This design was run with modified .lib files in place of the original ASAP7 PDK's. Gate delays, capacitances and power were changed (see the excerpt below), so these are not the results of the original ASAP7. The PDK's .lef, .gds and wire RC files are unchanged.

## config.mk

```make
export PLATFORM = asap7
export DESIGN_NAME = stack_ctrl_flat
export DESIGN_NICKNAME = d
export VERILOG_FILES = /design/src/rtl/stack_ctrl_if.sv /design/src/rtl/stack_ctrl.sv /design/src/flat_wrapper.sv
export SDC_FILE = /design/constraint.sdc
export NUM_CORES = 1
export LEC_CHECK = 0
export ABC_AREA = 0
export BUFFER_PORTS_ARGS = -buffer_cell BUFx2_ASAP7_75t_R
export CORE_MARGIN = 2
export CORE_UTILIZATION = 43
export CORNER = TC
export CTS_CLUSTER_SIZE = 28
export DETAILED_ROUTE_END_ITERATION = 10
export GPL_TIMING_DRIVEN = 0
export PLACE_DENSITY = 0.81
export SLEW_MARGIN = 20
export SYNTH_ARGS = -nofsm -noshare
export SYNTH_HDL_FRONTEND = slang
export SYNTH_SLANG_ARGS = --single-unit
export TC_NLDM_LIB_FILES = /design/modified/asap7sc7p5t_AO_RVT_TT_nldm_211120.lib /design/modified/asap7sc7p5t_INVBUF_RVT_TT_nldm_220122.lib /design/modified/asap7sc7p5t_OA_RVT_TT_nldm_211120.lib /design/modified/asap7sc7p5t_SIMPLE_RVT_TT_nldm_211120.lib /design/modified/asap7sc7p5t_SEQ_RVT_TT_nldm_220123.lib
```

## constraint.sdc

```tcl
# times in ps, capacitances in fF
create_clock -name clk -period 345 [get_ports clk]
set_clock_uncertainty 20 [all_clocks]
set_input_delay 69 -clock clk [delete_from_list [all_inputs] [get_ports clk]]
set_output_delay 69 -clock clk [all_outputs]
set_load 2 [all_outputs]
```

## src/rtl/stack_ctrl_if.sv

```systemverilog
// stack_ctrl_if: control bundle between stack_ctrl and the stack-processor datapath.
//   master (controller): receives opcode/tos_zero, drives every control strobe,
//                        plus err and depth from the occupancy guard.
//   slave  (datapath):   the mirror image.
// Signals:
//   opcode[2:0]   IR opcode field          tos_zero      stack Dout == 0
//   ir_wr, pc_wr, pc_src                   IR load, PC load, PC source (0 PC+1, 1 IR addr)
//   mem_rd, mem_wr, i_or_d                 memory strobes, address source (0 PC, 1 IR addr)
//   stk_push, stk_pop, stk_tos             Stack block strobes
//   a_wr, b_wr                             ALU operand register loads
//   alu_op[1:0]   00 ADD 01 SUB 10 AND 11 NOT
//   din_src       stack Din source (0 MDR, 1 ALU)
//   err           guard trap flag          depth[DEPTH_W-1:0] stack occupancy
interface stack_ctrl_if #(
    parameter int unsigned DEPTH_W = 4
) ();
    logic [2:0]         opcode;
    logic               tos_zero;
    logic               ir_wr;
    logic               pc_wr;
    logic               pc_src;
    logic               mem_rd;
    logic               mem_wr;
    logic               i_or_d;
    logic               stk_push;
    logic               stk_pop;
    logic               stk_tos;
    logic               a_wr;
    logic               b_wr;
    logic [1:0]         alu_op;
    logic               din_src;
    logic               err;
    logic [DEPTH_W-1:0] depth;

    modport master (
        input  opcode, tos_zero,
        output ir_wr, pc_wr, pc_src, mem_rd, mem_wr, i_or_d,
        output stk_push, stk_pop, stk_tos, a_wr, b_wr, alu_op, din_src, err, depth
    );

    modport slave (
        output opcode, tos_zero,
        input  ir_wr, pc_wr, pc_src, mem_rd, mem_wr, i_or_d,
        input  stk_push, stk_pop, stk_tos, a_wr, b_wr, alu_op, din_src, err, depth
    );
endinterface

```

## src/rtl/stack_ctrl.sv

```systemverilog
// stack_ctrl: multi-cycle Moore control unit for the stack processor. Sequences fetch,
// decode, stack pops/pushes, ALU operand latching, memory access and jumps, one
// instruction at a time. Drives control strobes only; data stays in the datapath.
// Ports:
//   clk  rising-edge clock
//   rst  synchronous active-high reset; while high every output (depth, err too) is 0
//   bus  stack_ctrl_if.master: opcode/tos_zero in, control strobes, err, depth out
// Build option:
//   STACK_CTRL_GUARD_EN  builds the occupancy counter, the DECODE-time overflow/underflow
//                        check and the TRAP state. Undefined: depth and err are tied to 0.
module stack_ctrl #(
    parameter int unsigned DEPTH   = 8,
    parameter int unsigned DEPTH_W = 4
) (
    input logic          clk,
    input logic          rst,
    stack_ctrl_if.master bus
);

    localparam logic [2:0] OpAdd  = 3'b000;
    localparam logic [2:0] OpSub  = 3'b001;
    localparam logic [2:0] OpAnd  = 3'b010;
    localparam logic [2:0] OpNot  = 3'b011;
    localparam logic [2:0] OpPush = 3'b100;
    localparam logic [2:0] OpPop  = 3'b101;
    localparam logic [2:0] OpJmp  = 3'b110;
    localparam logic [2:0] OpJz   = 3'b111;

    // The occupancy counter must be able to represent DEPTH itself.
    if (DEPTH >= (32'd1 << DEPTH_W)) begin : g_cfg_check
        $error("stack_ctrl: DEPTH does not fit in DEPTH_W bits");
    end

    typedef enum logic [3:0] {
        StFetch, StDecode, StPopA, StLatchA, StPopB, StLatchB, StExec,
        StMemRd, StPushWr, StMemWr, StJump, StTosRd, StJzTest
`ifdef STACK_CTRL_GUARD_EN
        , StTrap
`endif
    } state_e;

    state_e state_q, state_d;
    logic   guard_viol;

    logic ir_wr, pc_wr, pc_src, mem_rd, mem_wr, i_or_d;
    logic stk_push, stk_pop, stk_tos, a_wr, b_wr, din_src;
    logic [1:0] alu_op;

`ifdef STACK_CTRL_GUARD_EN
    logic [DEPTH_W-1:0] depth_q, depth_d;

    always_comb begin
        guard_viol = 1'b0;
        case (bus.opcode)
            OpAdd, OpSub, OpAnd: guard_viol = (depth_q < DEPTH_W'(2));
            OpNot, OpPop, OpJz:  guard_viol = (depth_q == '0);
            OpPush:              guard_viol = (depth_q >= DEPTH_W'(DEPTH));
            default:             guard_viol = 1'b0;
        endcase
    end

    always_comb begin
        depth_d = depth_q;
        if (stk_push) begin
            depth_d = depth_q + 1'b1;
        end else if (stk_pop) begin
            depth_d = depth_q - 1'b1;
        end
    end

    always_ff @(posedge clk) begin
        if (rst) begin
            depth_q <= '0;
        end else begin
            depth_q <= depth_d;
        end
    end

    assign bus.depth = rst ? '0 : depth_q;
    assign bus.err   = !rst && (state_q == StTrap);
`else
    assign guard_viol = 1'b0;
    assign bus.depth  = '0;
    assign bus.err    = 1'b0;
`endif

    // Next-state logic.
    always_comb begin
        state_d = state_q;
        case (state_q)
            StFetch:  state_d = StDecode;
            StDecode: begin
                case (bus.opcode)
                    OpPush:  state_d = StMemRd;
                    OpJmp:   state_d = StJump;
                    OpJz:    state_d = StTosRd;
                    default: state_d = StPopA;
                endcase
`ifdef STACK_CTRL_GUARD_EN
                if (guard_viol) state_d = StTrap;
`endif
            end
            StPopA:   state_d = StLatchA;
            StLatchA: begin
                case (bus.opcode)
                    OpNot:   state_d = StExec;
                    OpPop:   state_d = StMemWr;
                    default: state_d = StPopB;
                endcase
            end
            StPopB:   state_d = StLatchB;
            StLatchB: state_d = StExec;
            StExec:   state_d = StFetch;
            StMemRd:  state_d = StPushWr;
            StPushWr: state_d = StFetch;
            StMemWr:  state_d = StFetch;
            StJump:   state_d = StFetch;
            StTosRd:  state_d = StJzTest;
            StJzTest: state_d = StFetch;
`ifdef STACK_CTRL_GUARD_EN
            StTrap:   state_d = StTrap;
`endif
            default:  state_d = StFetch;
        endcase
    end

    always_ff @(posedge clk) begin
        if (rst) begin
            state_q <= StFetch;
        end else begin
            state_q <= state_d;
        end
    end

    // Moore output decode; gated by rst so even the FETCH strobes stay low during reset.
    always_comb begin
        ir_wr    = 1'b0;
        pc_wr    = 1'b0;
        pc_src   = 1'b0;
        mem_rd   = 1'b0;
        mem_wr   = 1'b0;
        i_or_d   = 1'b0;
        stk_push = 1'b0;
        stk_pop  = 1'b0;
        stk_tos  = 1'b0;
        a_wr     = 1'b0;
        b_wr     = 1'b0;
        alu_op   = 2'b00;
        din_src  = 1'b0;
        if (!rst) begin
            case (state_q)
                StFetch: begin
                    mem_rd = 1'b1;
                    ir_wr  = 1'b1;
                    pc_wr  = 1'b1;
                end
                StPopA, StPopB: stk_pop = 1'b1;
                StLatchA:       a_wr    = 1'b1;
                StLatchB:       b_wr    = 1'b1;
                StExec: begin
                    stk_push = 1'b1;
                    din_src  = 1'b1;
                    alu_op   = bus.opcode[1:0];
                end
                StMemRd: begin
                    mem_rd = 1'b1;
                    i_or_d = 1'b1;
                end
                StPushWr: stk_push = 1'b1;
                StMemWr: begin
                    mem_wr = 1'b1;
                    i_or_d = 1'b1;
                end
                StJump: begin
                    pc_wr  = 1'b1;
                    pc_src = 1'b1;
                end
                StTosRd: stk_tos = 1'b1;
                StJzTest: begin
                    pc_src = 1'b1;
                    pc_wr  = bus.tos_zero;
                end
                default: ;
            endcase
        end
    end

    assign bus.ir_wr    = ir_wr;
    assign bus.pc_wr    = pc_wr;
    assign bus.pc_src   = pc_src;
    assign bus.mem_rd   = mem_rd;
    assign bus.mem_wr   = mem_wr;
    assign bus.i_or_d   = i_or_d;
    assign bus.stk_push = stk_push;
    assign bus.stk_pop  = stk_pop;
    assign bus.stk_tos  = stk_tos;
    assign bus.a_wr     = a_wr;
    assign bus.b_wr     = b_wr;
    assign bus.alu_op   = alu_op;
    assign bus.din_src  = din_src;

endmodule

```

## src/flat_wrapper.sv

```systemverilog
// flat-port wrapper written by rule: the top's interface ports become plain ports
module stack_ctrl_flat 
#(
    parameter int unsigned DEPTH   = 8,
    parameter int unsigned DEPTH_W = 4
)
  (clk, rst, bus_opcode, bus_tos_zero, bus_ir_wr, bus_pc_wr, bus_pc_src, bus_mem_rd, bus_mem_wr, bus_i_or_d, bus_stk_push, bus_stk_pop, bus_stk_tos, bus_a_wr, bus_b_wr, bus_alu_op, bus_din_src, bus_err, bus_depth);
  stack_ctrl_if #(.DEPTH_W(DEPTH_W)) bus_i ();
  input logic clk;
  input logic rst;
  input wire logic [$bits(bus_i.opcode)-1:0] bus_opcode;
  input wire logic [$bits(bus_i.tos_zero)-1:0] bus_tos_zero;
  output wire logic [$bits(bus_i.ir_wr)-1:0] bus_ir_wr;
  output wire logic [$bits(bus_i.pc_wr)-1:0] bus_pc_wr;
  output wire logic [$bits(bus_i.pc_src)-1:0] bus_pc_src;
  output wire logic [$bits(bus_i.mem_rd)-1:0] bus_mem_rd;
  output wire logic [$bits(bus_i.mem_wr)-1:0] bus_mem_wr;
  output wire logic [$bits(bus_i.i_or_d)-1:0] bus_i_or_d;
  output wire logic [$bits(bus_i.stk_push)-1:0] bus_stk_push;
  output wire logic [$bits(bus_i.stk_pop)-1:0] bus_stk_pop;
  output wire logic [$bits(bus_i.stk_tos)-1:0] bus_stk_tos;
  output wire logic [$bits(bus_i.a_wr)-1:0] bus_a_wr;
  output wire logic [$bits(bus_i.b_wr)-1:0] bus_b_wr;
  output wire logic [$bits(bus_i.alu_op)-1:0] bus_alu_op;
  output wire logic [$bits(bus_i.din_src)-1:0] bus_din_src;
  output wire logic [$bits(bus_i.err)-1:0] bus_err;
  output wire logic [$bits(bus_i.depth)-1:0] bus_depth;
  assign bus_i.opcode = bus_opcode;
  assign bus_i.tos_zero = bus_tos_zero;
  assign bus_ir_wr = bus_i.ir_wr;
  assign bus_pc_wr = bus_i.pc_wr;
  assign bus_pc_src = bus_i.pc_src;
  assign bus_mem_rd = bus_i.mem_rd;
  assign bus_mem_wr = bus_i.mem_wr;
  assign bus_i_or_d = bus_i.i_or_d;
  assign bus_stk_push = bus_i.stk_push;
  assign bus_stk_pop = bus_i.stk_pop;
  assign bus_stk_tos = bus_i.stk_tos;
  assign bus_a_wr = bus_i.a_wr;
  assign bus_b_wr = bus_i.b_wr;
  assign bus_alu_op = bus_i.alu_op;
  assign bus_din_src = bus_i.din_src;
  assign bus_err = bus_i.err;
  assign bus_depth = bus_i.depth;
  stack_ctrl #(.DEPTH(DEPTH), .DEPTH_W(DEPTH_W)) u_core (.clk(clk), .rst(rst), .bus(bus_i));
endmodule
```

## asap7_excerpts/config.mk

```make
# Excerpt of asap7/config.mk
# The design's config.mk overrides what is set with ?=.
export DONT_USE_CELLS          = *x1p*_ASAP7* *xp*_ASAP7*
export DONT_USE_CELLS          += SDF* ICG*
export IO_PLACER_H             ?= M4
export IO_PLACER_V             ?= M5
export MIN_ROUTING_LAYER       ?= M2
export MIN_CLK_ROUTING_LAYER   ?= M4
export MAX_ROUTING_LAYER       ?= M7
```

## asap7_excerpts/tech.lef

```lef
# Excerpt of asap7/lef/asap7_tech_1x_201209.lef
LAYER M1
  TYPE ROUTING ;
  DIRECTION VERTICAL ;
  PITCH 0.036 ;
  WIDTH 0.018 ;
END M1
LAYER M2
  TYPE ROUTING ;
  DIRECTION HORIZONTAL ;
  WIDTH 0.018 ;
  PITCH 0.045 0.036 ;
END M2
LAYER M3
  TYPE ROUTING ;
  DIRECTION VERTICAL ;
  PITCH 0.036 ;
  WIDTH 0.018 ;
END M3
LAYER M4
  TYPE ROUTING ;
  DIRECTION HORIZONTAL ;
  PITCH 0.048 ;
  WIDTH 0.024 ;
END M4
LAYER M5
  TYPE ROUTING ;
  DIRECTION VERTICAL ;
  PITCH 0.048 ;
  WIDTH 0.024 ;
END M5
LAYER M6
  TYPE ROUTING ;
  DIRECTION HORIZONTAL ;
  PITCH 0.064 ;
  WIDTH 0.032 ;
END M6
LAYER M7
  TYPE ROUTING ;
  DIRECTION VERTICAL ;
  PITCH 0.064 ;
  WIDTH 0.032 ;
  TYPE ROUTING ;
  DIRECTION VERTICAL ;
END M7
# Excerpt of asap7/lef/asap7sc7p5t_28_R_1x_220121a.lef
SITE asap7sc7p5t
  CLASS CORE ;
  SIZE 0.054 BY 0.270 ;
END asap7sc7p5t
```

## asap7_excerpts/setRC.tcl

```tcl
# Excerpt of asap7/setRC.tcl
# Resistance in kohm and capacitance in fF, per um of wire. Final timing uses extracted values instead.
set_layer_rc -layer M2 -resistance 4.62311E-02 -capacitance 1.84542E-01
set_layer_rc -layer M3 -resistance 3.63251E-02 -capacitance 1.53955E-01
set_layer_rc -layer M4 -resistance 2.03083E-02 -capacitance 1.89434E-01
set_layer_rc -layer M5 -resistance 1.93005E-02 -capacitance 1.71593E-01
set_layer_rc -layer M6 -resistance 1.18619E-02 -capacitance 1.76146E-01
set_layer_rc -layer M7 -resistance 1.25311E-02 -capacitance 1.47030E-01
set_wire_rc -signal -resistance 3.23151E-02 -capacitance 1.73323E-01
set_wire_rc -clock -resistance 5.13971E-02 -capacitance 1.44549E-01
```

## asap7_excerpts/modified/cells.lib

```liberty
/* modified .lib: these are not the original PDK's values */
/* Excerpt of the modified library that the flow read. It holds, for a selection of cell families,
   the type with the most instances after synthesis of run 1. Some cells of the worst setup path
   after layout of run 1 are included. Some of that path's arcs have their delay table, with only
   the index points near the path's slews and loads. Of an arc's conditions, only those that set its
   delay on the path are kept. Further tables are examples, with their first few index points only.
   Units and nominal conditions, the same in each file, are given once. Everything else is left out.
   */
/* /design/modified/asap7sc7p5t_AO_RVT_TT_nldm_211120.lib (modified) */
library (asap7sc7p5t_AO_RVT_TT_nldm_211120) {
  delay_model : table_lookup;
  capacitive_load_unit (1,ff);
  leakage_power_unit : "1pW";
  time_unit : "1ps";
  voltage_unit : "1V";
  nom_voltage : 0.7;
  lu_table_template (delay_template_7x7_x1) {
    variable_1 : input_net_transition;
    variable_2 : total_output_net_capacitance;
  }
  cell (AO21x1_ASAP7_75t_R) {
    area : 0.08748;
    leakage_power () {
      value : 101.92;
    }
    pin (Y) {
      direction : output;
      function : "(A1 * A2) + (B)";
      timing () {
        related_pin : "B";
        timing_sense : positive_unate;
        timing_type : combinational;
        when : "(!A1 * A2)";
        cell_rise (delay_template_7x7_x1) {
          index_1 ("10, 20, 40");
          index_2 ("0.72, 1.44, 2.88");
          values ( \
            "21.0999, 25.3032, 33.2623", \
            "25.1369, 29.353, 37.3283", \
            "30.7763, 35.0593, 43.1204" \
          );
        }
      }
    }
    pin (A1) {
      direction : input;
      capacitance : 0.644989;
    }
    pin (A2) {
      direction : input;
      capacitance : 0.661223;
    }
    pin (B) {
      direction : input;
      capacitance : 0.662055;
    }
  }
}
/* /design/modified/asap7sc7p5t_INVBUF_RVT_TT_nldm_220122.lib (modified) */
library (asap7sc7p5t_INVBUF_RVT_TT_nldm_211120) {
  lu_table_template (delay_template_7x7_x1) {
    variable_1 : input_net_transition;
    variable_2 : total_output_net_capacitance;
  }
  cell (BUFx2_ASAP7_75t_R) {
    area : 0.0729;
    leakage_power () {
      value : 203.275;
    }
    pin (Y) {
      direction : output;
      function : "A";
    }
    pin (A) {
      direction : input;
      capacitance : 0.480851;
    }
  }
  cell (BUFx6f_ASAP7_75t_R) {
    area : 0.1458;
    pin (Y) {
      direction : output;
      function : "A";
      timing () {
        related_pin : "A";
        timing_sense : positive_unate;
        timing_type : combinational;
        cell_rise (delay_template_7x7_x1) {
          index_1 ("10, 20");
          index_2 ("2.88, 5.76");
          values ( \
            "21.1817, 24.299", \
            "25.4459, 28.5505" \
          );
        }
        cell_fall (delay_template_7x7_x1) {
          index_1 ("20, 40, 80");
          index_2 ("2.88, 5.76");
          values ( \
            "27.4259, 30.2878", \
            "35.1831, 38.187", \
            "45.8963, 49.1662" \
          );
        }
      }
    }
    pin (A) {
      direction : input;
      capacitance : 1.08258;
    }
  }
  cell (INVx1_ASAP7_75t_R) {
    area : 0.04374;
    leakage_power () {
      value : 52.182;
    }
    pin (Y) {
      direction : output;
      function : "!A";
      timing () {
        related_pin : "A";
        timing_sense : negative_unate;
        timing_type : combinational;
        cell_rise (delay_template_7x7_x1) {
          index_1 ("5, 10");
          index_2 ("0.72, 1.44");
          values ( \
            "7.66694, 10.9238", \
            "9.65629, 12.8936" \
          );
        }
      }
    }
    pin (A) {
      direction : input;
      capacitance : 0.576533;
    }
  }
}
/* /design/modified/asap7sc7p5t_OA_RVT_TT_nldm_211120.lib (modified) */
library (asap7sc7p5t_OA_RVT_TT_nldm_211120) {
  lu_table_template (delay_template_7x7_x1) {
    variable_1 : input_net_transition;
    variable_2 : total_output_net_capacitance;
  }
  power_lut_template (power_template_7x7_x1) {
    variable_1 : input_transition_time;
    variable_2 : total_output_net_capacitance;
  }
  cell (OA211x2_ASAP7_75t_R) {
    area : 0.11664;
    leakage_power () {
      value : 161.615;
    }
    pin (Y) {
      direction : output;
      function : "(A1 * B * C) + (A2 * B * C)";
      timing () {
        related_pin : "A1";
        timing_sense : positive_unate;
        timing_type : combinational;
        cell_rise (delay_template_7x7_x1) {
          index_1 ("5, 10");
          index_2 ("1.44, 2.88");
          values ( \
            "27.8726, 32.3084", \
            "29.3655, 33.8069" \
          );
        }
      }
      internal_power () {
        related_pin : "C";
        when : "(!A1 * A2 * B)";
        rise_power (power_template_7x7_x1) {
          index_1 ("5, 10");
          index_2 ("1.44, 2.88");
          values ( \
            "0.198872, 0.205404", \
            "0.196789, 0.203468" \
          );
        }
      }
    }
    pin (A1) {
      direction : input;
      capacitance : 0.541782;
    }
    pin (A2) {
      direction : input;
      capacitance : 0.573768;
    }
    pin (B) {
      direction : input;
      capacitance : 0.437131;
    }
    pin (C) {
      direction : input;
      capacitance : 0.448944;
    }
  }
}
/* /design/modified/asap7sc7p5t_SIMPLE_RVT_TT_nldm_211120.lib (modified) */
library (asap7sc7p5t_SIMPLE_RVT_TT_nldm_211120) {
  lu_table_template (delay_template_7x7_x1) {
    variable_1 : input_net_transition;
    variable_2 : total_output_net_capacitance;
  }
  power_lut_template (power_template_7x7_x1) {
    variable_1 : input_transition_time;
    variable_2 : total_output_net_capacitance;
  }
  cell (AND2x2_ASAP7_75t_R) {
    area : 0.08748;
    leakage_power () {
      value : 199.215;
    }
    pin (Y) {
      direction : output;
      function : "(A * B)";
      internal_power () {
        related_pin : "B";
        rise_power (power_template_7x7_x1) {
          index_1 ("5, 10, 20");
          index_2 ("1.44, 2.88");
          values ( \
            "0.12607, 0.131777", \
            "0.123635, 0.12928", \
            "0.119249, 0.122525" \
          );
        }
      }
    }
    pin (A) {
      direction : input;
      capacitance : 0.555825;
    }
    pin (B) {
      direction : input;
      capacitance : 0.60527;
    }
  }
  cell (AND3x1_ASAP7_75t_R) {
    area : 0.08748;
    pin (Y) {
      direction : output;
      function : "(A * B * C)";
      timing () {
        related_pin : "B";
        timing_sense : positive_unate;
        timing_type : combinational;
        cell_rise (delay_template_7x7_x1) {
          index_1 ("20, 40");
          index_2 ("0.72, 1.44");
          values ( \
            "40.3337, 46.0218", \
            "46.2914, 52.1744" \
          );
        }
      }
    }
    pin (A) {
      direction : input;
      capacitance : 0.678218;
    }
    pin (B) {
      direction : input;
      capacitance : 0.635967;
    }
    pin (C) {
      direction : input;
      capacitance : 0.635133;
    }
  }
  cell (NOR2x2_ASAP7_75t_R) {
    area : 0.1458;
    leakage_power () {
      value : 259.319;
    }
    pin (Y) {
      direction : output;
      function : "(!A * !B)";
      timing () {
        related_pin : "B";
        timing_sense : negative_unate;
        timing_type : combinational;
        cell_rise (delay_template_7x7_x1) {
          index_1 ("10, 20, 40");
          index_2 ("1.44, 2.88");
          values ( \
            "17.0125, 22.1422", \
            "21.3765, 27.5372", \
            "27.215, 35.2526" \
          );
        }
      }
    }
    pin (A) {
      direction : input;
      capacitance : 1.66048;
    }
    pin (B) {
      direction : input;
      capacitance : 1.76371;
    }
  }
  cell (OR4x1_ASAP7_75t_R) {
    area : 0.10206;
    leakage_power () {
      value : 119.028;
    }
    pin (Y) {
      direction : output;
      function : "(A) + (B) + (C) + (D)";
      timing () {
        related_pin : "A";
        timing_sense : positive_unate;
        timing_type : combinational;
        cell_rise (delay_template_7x7_x1) {
          index_1 ("5, 10");
          index_2 ("0.72, 1.44");
          values ( \
            "21.1895, 26.0027", \
            "23.8505, 28.6409" \
          );
        }
      }
    }
    pin (A) {
      direction : input;
      capacitance : 0.542519;
    }
    pin (B) {
      direction : input;
      capacitance : 0.502188;
    }
    pin (C) {
      direction : input;
      capacitance : 0.498477;
    }
    pin (D) {
      direction : input;
      capacitance : 0.516181;
    }
  }
  cell (TIELOx1_ASAP7_75t_R) {
    area : 0.04374;
    leakage_power () {
      value : 1.57281;
    }
    pin (L) {
      direction : output;
      function : "0";
    }
  }
  cell (XOR2x2_ASAP7_75t_R) {
    area : 0.16038;
    leakage_power () {
      value : 220.151;
    }
    pin (Y) {
      direction : output;
      function : "(A * !B) + (!A * B)";
      timing () {
        related_pin : "A";
        timing_sense : positive_unate;
        timing_type : combinational;
        when : "!B";
        cell_rise (delay_template_7x7_x1) {
          index_1 ("5, 10");
          index_2 ("1.44, 2.88, 5.76");
          values ( \
            "29.5646, 34.5786, 43.1718", \
            "31.1128, 36.1234, 44.7165" \
          );
        }
      }
    }
    pin (A) {
      direction : input;
      capacitance : 0.801128;
    }
    pin (B) {
      direction : input;
      capacitance : 0.845667;
    }
  }
}
/* /design/modified/asap7sc7p5t_SEQ_RVT_TT_nldm_220123.lib (modified) */
library (asap7sc7p5t_SEQ_RVT_TT_nldm_220123) {
  lu_table_template (delay_template_7x7) {
    variable_1 : input_net_transition;
    variable_2 : total_output_net_capacitance;
  }
  power_lut_template (passive_power_template_7x1) {
    variable_1 : input_transition_time;
  }
  cell (DFFHQNx1_ASAP7_75t_R) {
    area : 0.2916;
    leakage_power () {
      value : 277.982;
    }
    pin (QN) {
      direction : output;
      function : "IQN";
      timing () {
        related_pin : "CLK";
        timing_sense : non_unate;
        timing_type : rising_edge;
        cell_fall (delay_template_7x7) {
          index_1 ("10, 20");
          index_2 ("2.88, 5.76");
          values ( \
            "87.9905, 106.009", \
            "92.7337, 110.757" \
          );
        }
      }
    }
    pin (CLK) {
      direction : input;
      capacitance : 0.59342;
      internal_power () {
        when : "(!D * !QN)";
        fall_power (passive_power_template_7x1) {
          index_1 ("5, 10");
          values ( \
            "0.550884, 0.547589" \
          );
        }
      }
    }
    pin (D) {
      direction : input;
      capacitance : 0.698528;
    }
    ff (IQN,IQNN) {
      clocked_on : "CLK";
      next_state : "!D";
    }
  }
}
```

The following results are with the modified .lib, not the original.
Yosys cells after proc, flatten, opt, wreduce, memory -nomap -nowiden
Index checks and enable logic that the tools add are counted.
- RAM bits: 0
- output and inout port bits: 19
- bits in read-only memories: 0
- bits in registers: 4
- input bits: 6
- memories kept: 0
- latch bits: 0
- $add $sub $neg: 0
- $lt $le $gt $ge: 0
- multiply operators: 0
- bitwise logic cells: 0
- reduce and logical (&&, ||, !) cells: 7
- equal/unequal tests: 17
- shift operators: 0
- div/mod/pow operators: 0
- multiplexer cells: 29
- operator list (cell ; count):
    $pmux 4 s8 ; 1
    $mux 1 ; 23
    $eq 4x4->1 const B ; 5
    $eq 4x3->1 const B ; 4
    $eq 3x3->1 const B ; 4
    $pmux 4 s3 ; 1
    $reduce_or 2->1 ; 6
    $eq 4x2->1 const B ; 2
    $pmux 4 s2 ; 1
    $eq 4x1->1 const B ; 1
    $logic_not 4->1 ; 1
    $mux 2 ; 2
    $eq 3x2->1 const B ; 1
    $pmux 1 s2 ; 1

Longest topological paths before layout
Gate-level depths: netlist of run 1.
- depth in word-level cells: 4
- depth in mapped cells: 5
- gate-level depth less buffers: 4

Worst setup path before layout of run 1
No wires, ideal clock.
- path type: reg2out
- start point: register u_core.state_q[3]
- end point: output bus_i_or_d
- setup slack: -21.8 ps
- data required time: 256.0 ps
- arrival time: 277.8 ps
- path buffers: 1
- stages on the path, launching flop included: 6
- cells stage by stage: DFFHQNx1 -> BUFx6f -> NOR2x1 -> AND3x1 -> AO21x1 -> AND2x2
- word-level cells in the longest chain between the ends: 4
- elaborated cells between the ends (all ways): 5
- ends and longest elaborated chain (item ; RTL line ; source):
    from (decl) ; stack_ctrl.sv:42 ; state_e state_q, state_d;
    from (signal assigned) ; stack_ctrl.sv:129 ; state_q <= StFetch;
    from (signal assigned) ; stack_ctrl.sv:131 ; state_q <= state_d;
    $eq 4x3->1 or $eq 4x4->1 (tied branches) ; stack_ctrl.sv:151 ; case (state_q)
    $reduce_or 2->1 (no line) (*) ; -- ;
    $mux 1 (*) ; stack_ctrl.sv:151 ;
    $mux 1 (*) ; stack_ctrl.sv:150 ; if (!rst) begin
    to (decl) ; flat_wrapper.sv:18 ; output wire logic [$bits(bus_i.i_or_d)-1:0] bus_i_or_d;
Mark *: on every way between the ends. The rest lies on a longest branch, timed or not.

Worst setup path in the final report of run 1
Ends and elaborated chain as after synthesis.

Use of the excerpt's cells after synthesis of run 1
- cells by type (cell ; count ; area (µm²)):
    AND2x2 ; 9 ; 0.787
    AND3x1 ; 8 ; 0.700
    AO21x1 ; 6 ; 0.525
    BUFx2 ; 6 ; 0.437
    OA211x2 ; 5 ; 0.583
    INVx1 ; 5 ; 0.219
    DFFHQNx1 ; 4 ; 1.166
    BUFx6f ; 3 ; 0.437
    XOR2x2 ; 2 ; 0.321
    NOR2x2 ; 1 ; 0.146
    OR4x1 ; 1 ; 0.102
    TIELOx1 ; 1 ; 0.044
    types not in the excerpt (11) ; 21 ; 2.522
    total ; 72 ; 7.990

Cell delays on the worst setup path of the routed design of run 1
Loads are pin plus wire capacitance. Wire resistance can move a delay away from a plain table lookup.
- path type: reg2out
- clock arrival at the launching flip-flop: 45.6 ps
- arc by arc (cell ; arc ; transitions ; input wire delay (ps) ; input slew (ps) ; load capacitance (fF) ; arc delay (ps) ; arrival at the output (ps)):
    DFFHQNx1 ; CLK -> QN ; rise -> fall ; 0.0 ; 13.5 ; 4.36 ; 98.7 ; 144.3
    BUFx6f ; A -> Y ; fall -> fall ; 0.5 ; 67.3 ; 2.61 ; 42.2 ; 186.9
    NOR2x2 ; B -> Y ; fall -> rise ; 0.2 ; 12.9 ; 1.65 ; 19.0 ; 206.1
    AND3x1 ; B -> Y ; rise -> rise ; 0.2 ; 22.4 ; 0.82 ; 41.8 ; 248.1
    AO21x1 ; B -> Y ; rise -> rise ; 0.1 ; 20.7 ; 1.28 ; 28.6 ; 276.8
    AND2x2 ; A -> Y ; rise -> rise ; 0.1 ; 22.0 ; 1.15 ; 34.9 ; 311.8
    BUFx6f ; A -> Y ; rise -> rise ; 0.0 ; 16.6 ; 2.29 ; 23.3 ; 335.1
- arrival time: 335.4 ps
- data required time: 256.0 ps
- setup slack: -79.4 ps

The following results are with the modified .lib, not the original.
==> flow_summary.json, run 1 <==
{
  "outcome": "finished with violations",
  "failed_checks": "negative setup slack",
  "clockBufferDepth": 2,
  "top_regs": "u_core.state_q x4",
  "period_minus_slack_ps": 424,
  "synth-seq-cells": 4,
  "r2r_slack_ps": -14,
  "worstPathArrival_ps": 335,
  "fin_crit_sh_pct": 123,
  "utilization_pct": 76.6,
  "vias": 797,
  "path_clk_slew_ps": 14,
  "worstSetupStartpointType": "register",
  "grt_pass1_wl_um": 362,
  "root_buffer": "BUFx2",
  "cp_max_fo": 4,
  "slowest_delay_ps": 99,
  "drt_iter0_drc": 15,
  "tightest_slew_ps": 74.0,
  "hold_viol_final": 0,
  "area_growth_pct": 63.5,
  "start_util_pct": 46.8,
  "ys_seq_area_share_pct": 14.6,
  "syn-cell-area_um2": 7.99,
  "first_pass_iters": 2,
  "fillCellCount": 93,
  "rows": 15,
  "powerDensity_nw_per_um2": 6370,
  "dp_hpwl_um": 155,
  "max_freq_mhz": 2360,
  "grt_max_degree": 11,
  "worstSetupEndpointType": "output pin",
  "routed_wl_um": 231,
  "hold_buffers": 0,
  "setup_tns_ps": -802,
  "power.leakage_nw": 23.6,
  "cts_tree": "built",
  "first_global_vias": 746,
  "cap_violations": 0,
  "worst-setup-path-type": "register to output pin",
  "crit_buf_inv": 2,
  "ys_warn_count": 1,
  "syn_avg_cell_area_um2": 0.111,
  "synthCells": 72,
  "numPortBuffers": 19,
  "critPathSlowestCell": "DFFHQNx1",
  "ios": 25,
  "via_per_inst": 5.65,
  "crit_top_cell": "BUFx6f",
  "drive_gt1_share_pct": 68.5,
  "hold_class": "input port to register",
  "gp_congestion": 0.514,
  "grt_overflow": 0,
  "ir_worst_vdd_mv": 2.87,
  "fin_nets": 119,
  "final.setup.worst_slack_ps": -79.4,
  "synth.distinct_cells": 23,
  "cts_made_buffers": 3,
  "die_x_um": 8.31,
  "coreArea_um2": 17.1,
  "wl_per_cell_um": 1.64,
  "worstSkewPairLatency_ps": 46,
  "rsz0062_at_grt": "yes",
  "dieArea_um2": 69.1,
  "slew_headroom_pct": 76.9,
  "fp.dieH_um": 8.31,
  "regMostFlops": "u_core.state_q",
  "numClockSinks": 4,
  "grt_util_all_layers_pct": 4.09,
  "setup_viol": 18,
  "dpl_cell_area_um2": 10.6,
  "largest_register_ffs": 4,
  "slew_violations": 0,
  "drc": 0,
  "path_delay_family": "flip-flops",
  "ant_nets": 0,
  "design_area_um2": 13.1,
  "crit_chain": "BUFx6f -> NOR2x2 -> AND3x1 -> AO21x1 -> AND2x2 -> BUFx6f",
  "h-tree-depth": 1,
  "diodes": 0,
  "required_ps": 256
}
-- cell usage after synthesis (all sizes together) --
cell type / n / area, um^2
INV: 8 / 0.394
AO32: 3 / 0.350
OA21: 2 / 0.204
BUF: 10 / 1.14
AND5: 1 / 0.292
DFFHQN: 4 / 1.17
AO21: 7 / 0.627
AND3: 12 / 1.21
OR4: 1 / 0.102
AND2: 9 / 0.787
OA211: 5 / 0.583
TIELO: 1 / 0.0437
XOR2: 2 / 0.321
NOR2: 2 / 0.233
AND4: 5 / 0.539
-- cell type report --
type	instances	area [um^2]	share of cell area, %
tie	5	0.219	1.67
tap	30	0.875	6.70
inverter	8	0.423	3.24
sequential	4	1.17	8.93
timing repair buffer	32	3.15	24.1
buffer	10	1.33	10.2
multi-input combinational	49	5.69	43.5
clock buffer	3	0.219	1.67
-- report_power, final --
group          switching, mW  internal, mW
registers            0.00118        0.0156
clock network        0.00606        0.0104
logic                 0.0217        0.0283
total                 0.0289        0.0543
-- cells in the final DEF, fill, tap and decap left out, types with 2 or more instances in the layout --
cell type  count
BUFx2         16
BUFx3         16
BUFx6f        11
AND3x1         8
AND2x2         6
AO21x1         6
INVx1          5
OA211x2        5
TIELOx1        5
DFFHQNx1       4
AND3x4         3
AND2x4         3
AO32x1         3
AND4x1         3
BUFx12f        2
INVx2          2
NOR2x2         2
XOR2x2         2
AND4x2         2
OA21x2         2
-- routing by layer --
metal  routed length (um)  track usage [%]  part of all wire (%)
M2                     85             7.70                    37
M3                    101             7.80                    44
M4                     29             2.76                    13
M5                     15             1.82                   6.5
M6                      0                0                     0
M7                      0                0                     0
-- per-stage QoR --
| step | hold WS [ps] | power (mW) | worst slack (ps) | instances |
|---|---|---|---|---|
| 6_report | 71.1 | 0.0832 | -79.4 | 141 |
| 3_3_place_gp | 115 | 0.0571 | -44.5 | 125 |
| 3_5_place_dp | 115 | 0.0572 | -45.4 | 125 |
| 5_1_grt | 71.5 | 0.0864 | -86.2 | 141 |
| 4_1_cts | 66.3 | 0.0815 | -71.1 | 139 |
| 2_1_floorplan | 80.0 | 0.0496 | -10.1 | 76 |
-- timing repair --
item                                    CTS  global route
pin swaps                                 4             3
gates resized for setup                  29             3
endpoints found under the setup margin   14            18
setup buffers                            11             3
-- tightest hold or removal path, delay by kind of cell --
kind,cells,cell delay (ps)
buffers and inverters,2,46
and+or+nand+nor,1,39
-- logic make-up after synthesis --
kind of cell,synth area share [%]
AOI/OAI and AO/OA,22.1
xor gates and xnor gates,4.01
buffers and inverters,19.2
DFF,14.6
other,0.547
and+or+nand+nor,39.6
-- worst paths after layout --
check                               start                      endpoint  cells after the start
min                                   rst  u_core.state_q[3]$_SDFF_PP0_                      3
min reg2reg  u_core.state_q[0]$_SDFF_PP0_  u_core.state_q[0]$_SDFF_PP0_                      3
max          u_core.state_q[3]$_SDFF_PP0_                    bus_i_or_d                      6
max reg2reg  u_core.state_q[3]$_SDFF_PP0_  u_core.state_q[3]$_SDFF_PP0_                      6
(Power assumes the default switching activity.)
==> run 2: changes to the inputs <==
CORE_UTILIZATION = 48   (was 43)
PLACE_DENSITY = 0.86   (was 0.81)
clock period = 460 ps   (was 345 ps; I/O delays follow)
The following results are with the modified .lib, not the original.
==> run 2 against run 1 <==
Largest cell class unchanged. Sequential share of layout area is 1.5 points higher. Power is 33% lower. Highest routed layer unchanged. Critical path depth stayed put. The run now ends clean. First-iteration DRC count is 130% higher. Register-to-register slack better by 130 ps.
==> flow_summary.json, run 2 (synthesis results as in run 1) <==
{
  "regMostFlops": "u_core.state_q",
  "rsz0062_at_grt": "no",
  "coreArea_um2": 15.1,
  "regArea_um2": 1.17,
  "crit_chain": "BUFx6f -> NOR2x1 -> AND3x1 -> AO21x1 -> AND2x2 -> BUFx2",
  "grt_overflow": 0,
  "cts_tree": "built",
  "dp_slack_ps": 25.3,
  "critPathSlowestCell": "DFFHQNx1",
  "diodes": 0,
  "dp_hpwl_um": 166,
  "hold_viol_final": 0,
  "grt_util_all_layers_pct": 3.78,
  "setup_viol": 0,
  "hold_class": "input port to register",
  "cap_violations": 0,
  "outcome": "complete, no violations",
  "fin_crit_sh_pct": 97.8,
  "numClockSinks": 4,
  "area_growth_pct": 40.5,
  "die_x_um": 8.08,
  "start_util_pct": 52.9,
  "ir_worst_vdd_mv": 1.38,
  "cp_max_fo": 6,
  "worstSetupEndpointType": "output pin",
  "slowest_delay_ps": 83,
  "power.leakage_nw": 16.6,
  "p_total_mw": 0.0561,
  "fin_cells": 132,
  "mostFrequentLayoutCell": "BUFx2",
  "worstSetupStartpointType": "register",
  "grt_max_degree": 11,
  "worst-setup-path-type": "register to output pin",
  "rows": 14,
  "dieArea_um2": 65.3,
  "cts_made_buffers": 3,
  "max_freq_mhz": 2220,
  "drc": 0,
  "fp.dieH_um": 8.08,
  "powerDensity_nw_per_um2": 5000,
  "root_buffer": "BUFx2",
  "period_minus_slack_ps": 450,
  "fillCellCount": 92,
  "worstSkewPairLatency_ps": 45,
  "multiInputGateArea_um2": 5.35,
  "required_ps": 348,
  "top_regs": "u_core.state_q x4",
  "first_global_vias": 695,
  "via_per_inst": 5.58,
  "grt_pass1_wl_um": 323,
  "vias": 736,
  "clockBufferDepth": 2,
  "wl_per_cell_um": 1.56,
  "final.setup.worst_slack_ps": 10.3,
  "drt_iter0_drc": 34,
  "largest_register_ffs": 4,
  "path_clk_slew_ps": 13,
  "ios": 25,
  "tightest_slew_ps": 62.6,
  "fin_nets": 112,
  "setup_tns_ps": 0,
  "slew_violations": 0,
  "dp_cells": 123,
  "ant_nets": 0,
  "worstPathArrival_ps": 338,
  "numPortBuffers": 19,
  "mostFrequentLayoutCells": "BUFx2 (27), AND2x2 (9), AND3x1 (8)",
  "h-tree-depth": 1,
  "routed_wl_um": 206,
  "drive_gt1_share_pct": 65.4,
  "hold_buffers": 0,
  "gp_congestion": 0.485,
  "slew_headroom_pct": 80.4,
  "first_pass_iters": 2
}
-- run 2: cell types whose count changed in the layout (fill, tap and decap cells not counted) --
cell / delta
BUFx2: +11
AND2x4: -3
AND3x4: -1
INVx4: -1
AND3x2: +1
INVx2: +1
BUFx3: -9
AND2x2: +3
BUFx12f: -1
NOR2x2: -1
BUFx6f: -8
NOR2x1: +1
-- run 2: what timing repair did --
action,CTS,global route
gates cloned,0,0
setup buffers,2,4
hold endpoints to repair,0,0
endpoints found under the setup margin,2,4
gates resized for setup,0,2
-- run 2: final cells by class --
class / instances / share of cell area, %
buffer: 10 / 10.3
clock buffer: 3 / 1.95
inverter: 8 / 3.51
multi-input combinational: 49 / 47.7
sequential: 4 / 10.4
tap: 28 / 7.27
tie: 5 / 1.95
timing repair buffer: 25 / 17.0
-- run 2: critical path: cells and delay by family (launching register included) --
kind            cells  cell delay, ps
simple gates        3             113
flops               1              83
buf+inv             2              66
compound gates      1              29
-- run 2: through the flow --
step / area, um^2 / hold slack, ps / utilization, %
global placement: 10.4 / 128 / 68.6
floorplan: 8.16 / 103 / -
global route: 11.2 / 87.3 / 74.3
CTS: 10.8 / 84.4 / 71.2
detailed placement: 10.4 / 128 / 68.6
finish: 11.2 / 89.3 / 74.3
-- run 2: routing by layer --
layer | share of wire (%) | global-route usage, % | wire [um] | up-vias
M7 | 0 | 0 | 0 | -
M6 | 0 | 0 | 0 | 0
M5 | 4.9 | 1.69 | 10 | 0
M4 | 11 | 2.29 | 22 | 14
M3 | 48 | 7.65 | 99 | 44
M2 | 35 | 6.79 | 73 | 367
M1 | - | - | - | 311
-- run 2: power by group --
part | internal (mW) | switching, mW
Clock | 0.00777 | 0.00437
Sequential | 0.0117 | 0.000901
Combinational | 0.0166 | 0.0147
-- run 2: path summary, 6_finish.rpt --
kind | start | slack, ps | endpoint | depth (start not counted)
hold reg to reg | u_core.state_q[3]$_SDFF_PP0_ | 126 | u_core.state_q[1]$_SDFF_PP0_ | 3
setup reg to reg | u_core.state_q[3]$_SDFF_PP0_ | 112 | u_core.state_q[3]$_SDFF_PP0_ | 6
hold / removal | rst | 89 | u_core.state_q[3]$_SDFF_PP0_ | 3
setup / recovery | u_core.state_q[3]$_SDFF_PP0_ | 10 | bus_i_or_d | 6
==> run 3: changes to the inputs <==
SETUP_SLACK_MARGIN = 20.0   (was default)
The following results are with the modified .lib, not the original.
==> run 3 against run 2 <==
Sequential power about the same. Wire length grew 6.8%. Power is 4.1% higher.
==> flow_summary.json, run 3 (synthesis results as in run 1) <==
{
  "outcome": "complete, no violations",
  "ir_worst_vdd_mv": 1.35,
  "fp.dieH_um": 8.08,
  "worstSetupEndpointType": "output pin",
  "required_ps": 348,
  "routed_wl_um": 220,
  "die_x_um": 8.08,
  "ant_nets": 0,
  "root_buffer": "BUFx2",
  "start_util_pct": 52.9,
  "crit_top_cell": "BUFx2",
  "power.leakage_nw": 18.0,
  "cts_made_buffers": 3,
  "vias": 755,
  "top_regs": "u_core.state_q x4",
  "first_pass_iters": 3,
  "dp_cells": 123,
  "rows": 14,
  "area_growth_pct": 46.7,
  "wl_per_cell_um": 1.63,
  "ios": 25,
  "fin_nets": 115,
  "crit_chain": "BUFx2 -> INVx1 -> AND2x2 -> AND4x2 -> AO21x2 -> BUFx2",
  "hold_class": "input port to register",
  "worstPathArrival_ps": 319,
  "powerDensity_nw_per_um2": 4980,
  "slew_headroom_pct": 81.3,
  "diodes": 0,
  "grt_overflow": 0,
  "via_per_inst": 5.59,
  "cp_max_fo": 7,
  "coreArea_um2": 15.1,
  "cap_violations": 0,
  "setup_viol": 0,
  "grt_max_degree": 11,
  "slew_violations": 0,
  "clockBufferDepth": 2,
  "path_delay_family": "simple AND/OR/NAND/NOR gates",
  "numClockSinks": 4,
  "grt_pass1_wl_um": 345,
  "setup_tns_ps": 0,
  "period_minus_slack_ps": 431,
  "holdWs_ps": 91.1,
  "p_total_mw": 0.0584,
  "h-tree-depth": 1,
  "max_freq_mhz": 2320,
  "regMostFlops": "u_core.state_q",
  "hold_viol_final": 0,
  "tightest_slew_ps": 59.8,
  "crit_buf_inv": 3,
  "first_global_vias": 734,
  "rsz0062_at_grt": "no",
  "worstSkewPairLatency_ps": 45,
  "worstSetupStartpointType": "input port",
  "fin_cells": 135,
  "dp_hpwl_um": 166,
  "numPortBuffers": 19,
  "cts_tree": "built",
  "worst-setup-path-type": "input port to output pin",
  "dieArea_um2": 65.3,
  "path_clk_slew_ps": 13,
  "largest_register_ffs": 4,
  "critPathSlowestCell": "AND4x2",
  "drt_iter0_drc": 17,
  "mostFrequentLayoutCells": "BUFx2 (25), BUFx3 (11), AND2x2 (9)",
  "grt_util_all_layers_pct": 4.06,
  "drc": 0,
  "drive_gt1_share_pct": 68.2,
  "gp_congestion": 0.485,
  "slowest_delay_ps": 60,
  "mostFrequentLayoutCell": "BUFx2",
  "fin_crit_sh_pct": 93.8
}
## run 3: timing repair
action | CTS | global route
pin swaps | 0 | 2
hold buffers | 0 | 0
setup buffers | 6 | 3
gates cloned | 0 | 0
resized for setup | 4 | 6
setup endpoints to repair | 5 | 6
## run 3: final cells by class
cell class,count,area [um^2]
tap,28,0.816
multi-input combinational,49,5.51
tie,5,0.219
timing repair buffer,28,2.20
inverter,8,0.408
fill,95,3.38
buffer,10,1.18
sequential,4,1.17
clock buffer,3,0.219
## run 3: path summary, 6_finish.rpt
path,from,end,slack (ps),cells past startpoint
setup / recovery,rst,bus_mem_rd,29,6
hold / removal,rst,u_core.state_q[3]$_SDFF_PP0_,91,3
setup reg to reg,u_core.state_q[3]$_SDFF_PP0_,u_core.state_q[3]$_SDFF_PP0_,109,6
hold reg to reg,u_core.state_q[0]$_SDFF_PP0_,u_core.state_q[0]$_SDFF_PP0_,128,3
## run 3: through the flow
| stage | util (%) | instance area, um^2 | worst slack [ps] |
|---|---|---|---|
| final | 77.6 | 11.7 | 28.6 |
| after global routing | 77.6 | 11.7 | 18.5 |
| after CTS | 74.9 | 11.3 | 23.8 |
| after detailed placement | 68.6 | 10.4 | 25.3 |
| after global placement | 68.6 | 10.4 | 27.7 |
| after floorplan | - | 8.16 | 70.2 |
## run 3: per-layer routing
metal | vias to the layer above | GRT usage, % | routed length, um
M4 | 11 | 2.35 | 25
M3 | 51 | 8.26 | 103
M7 | - | 0 | 0
M1 | 317 | - | -
M6 | 0 | 0 | 0
M5 | 0 | 1.82 | 12
M2 | 376 | 7.33 | 79
## run 3: report_power, final
| part | internal (mW) | leakage [nW] | switching (mW) |
|---|---|---|---|
| clock network | 0.00777 | 0.305 | 0.00434 |
| registers | 0.0117 | 1.08 | 0.000642 |
| logic | 0.0184 | 16.6 | 0.0155 |
## run 3: worst min-delay path: cells and delay by family
kind / cells / cell delay, ps
buffers and inverters: 2 / 43
and+or+nand+nor: 1 / 38
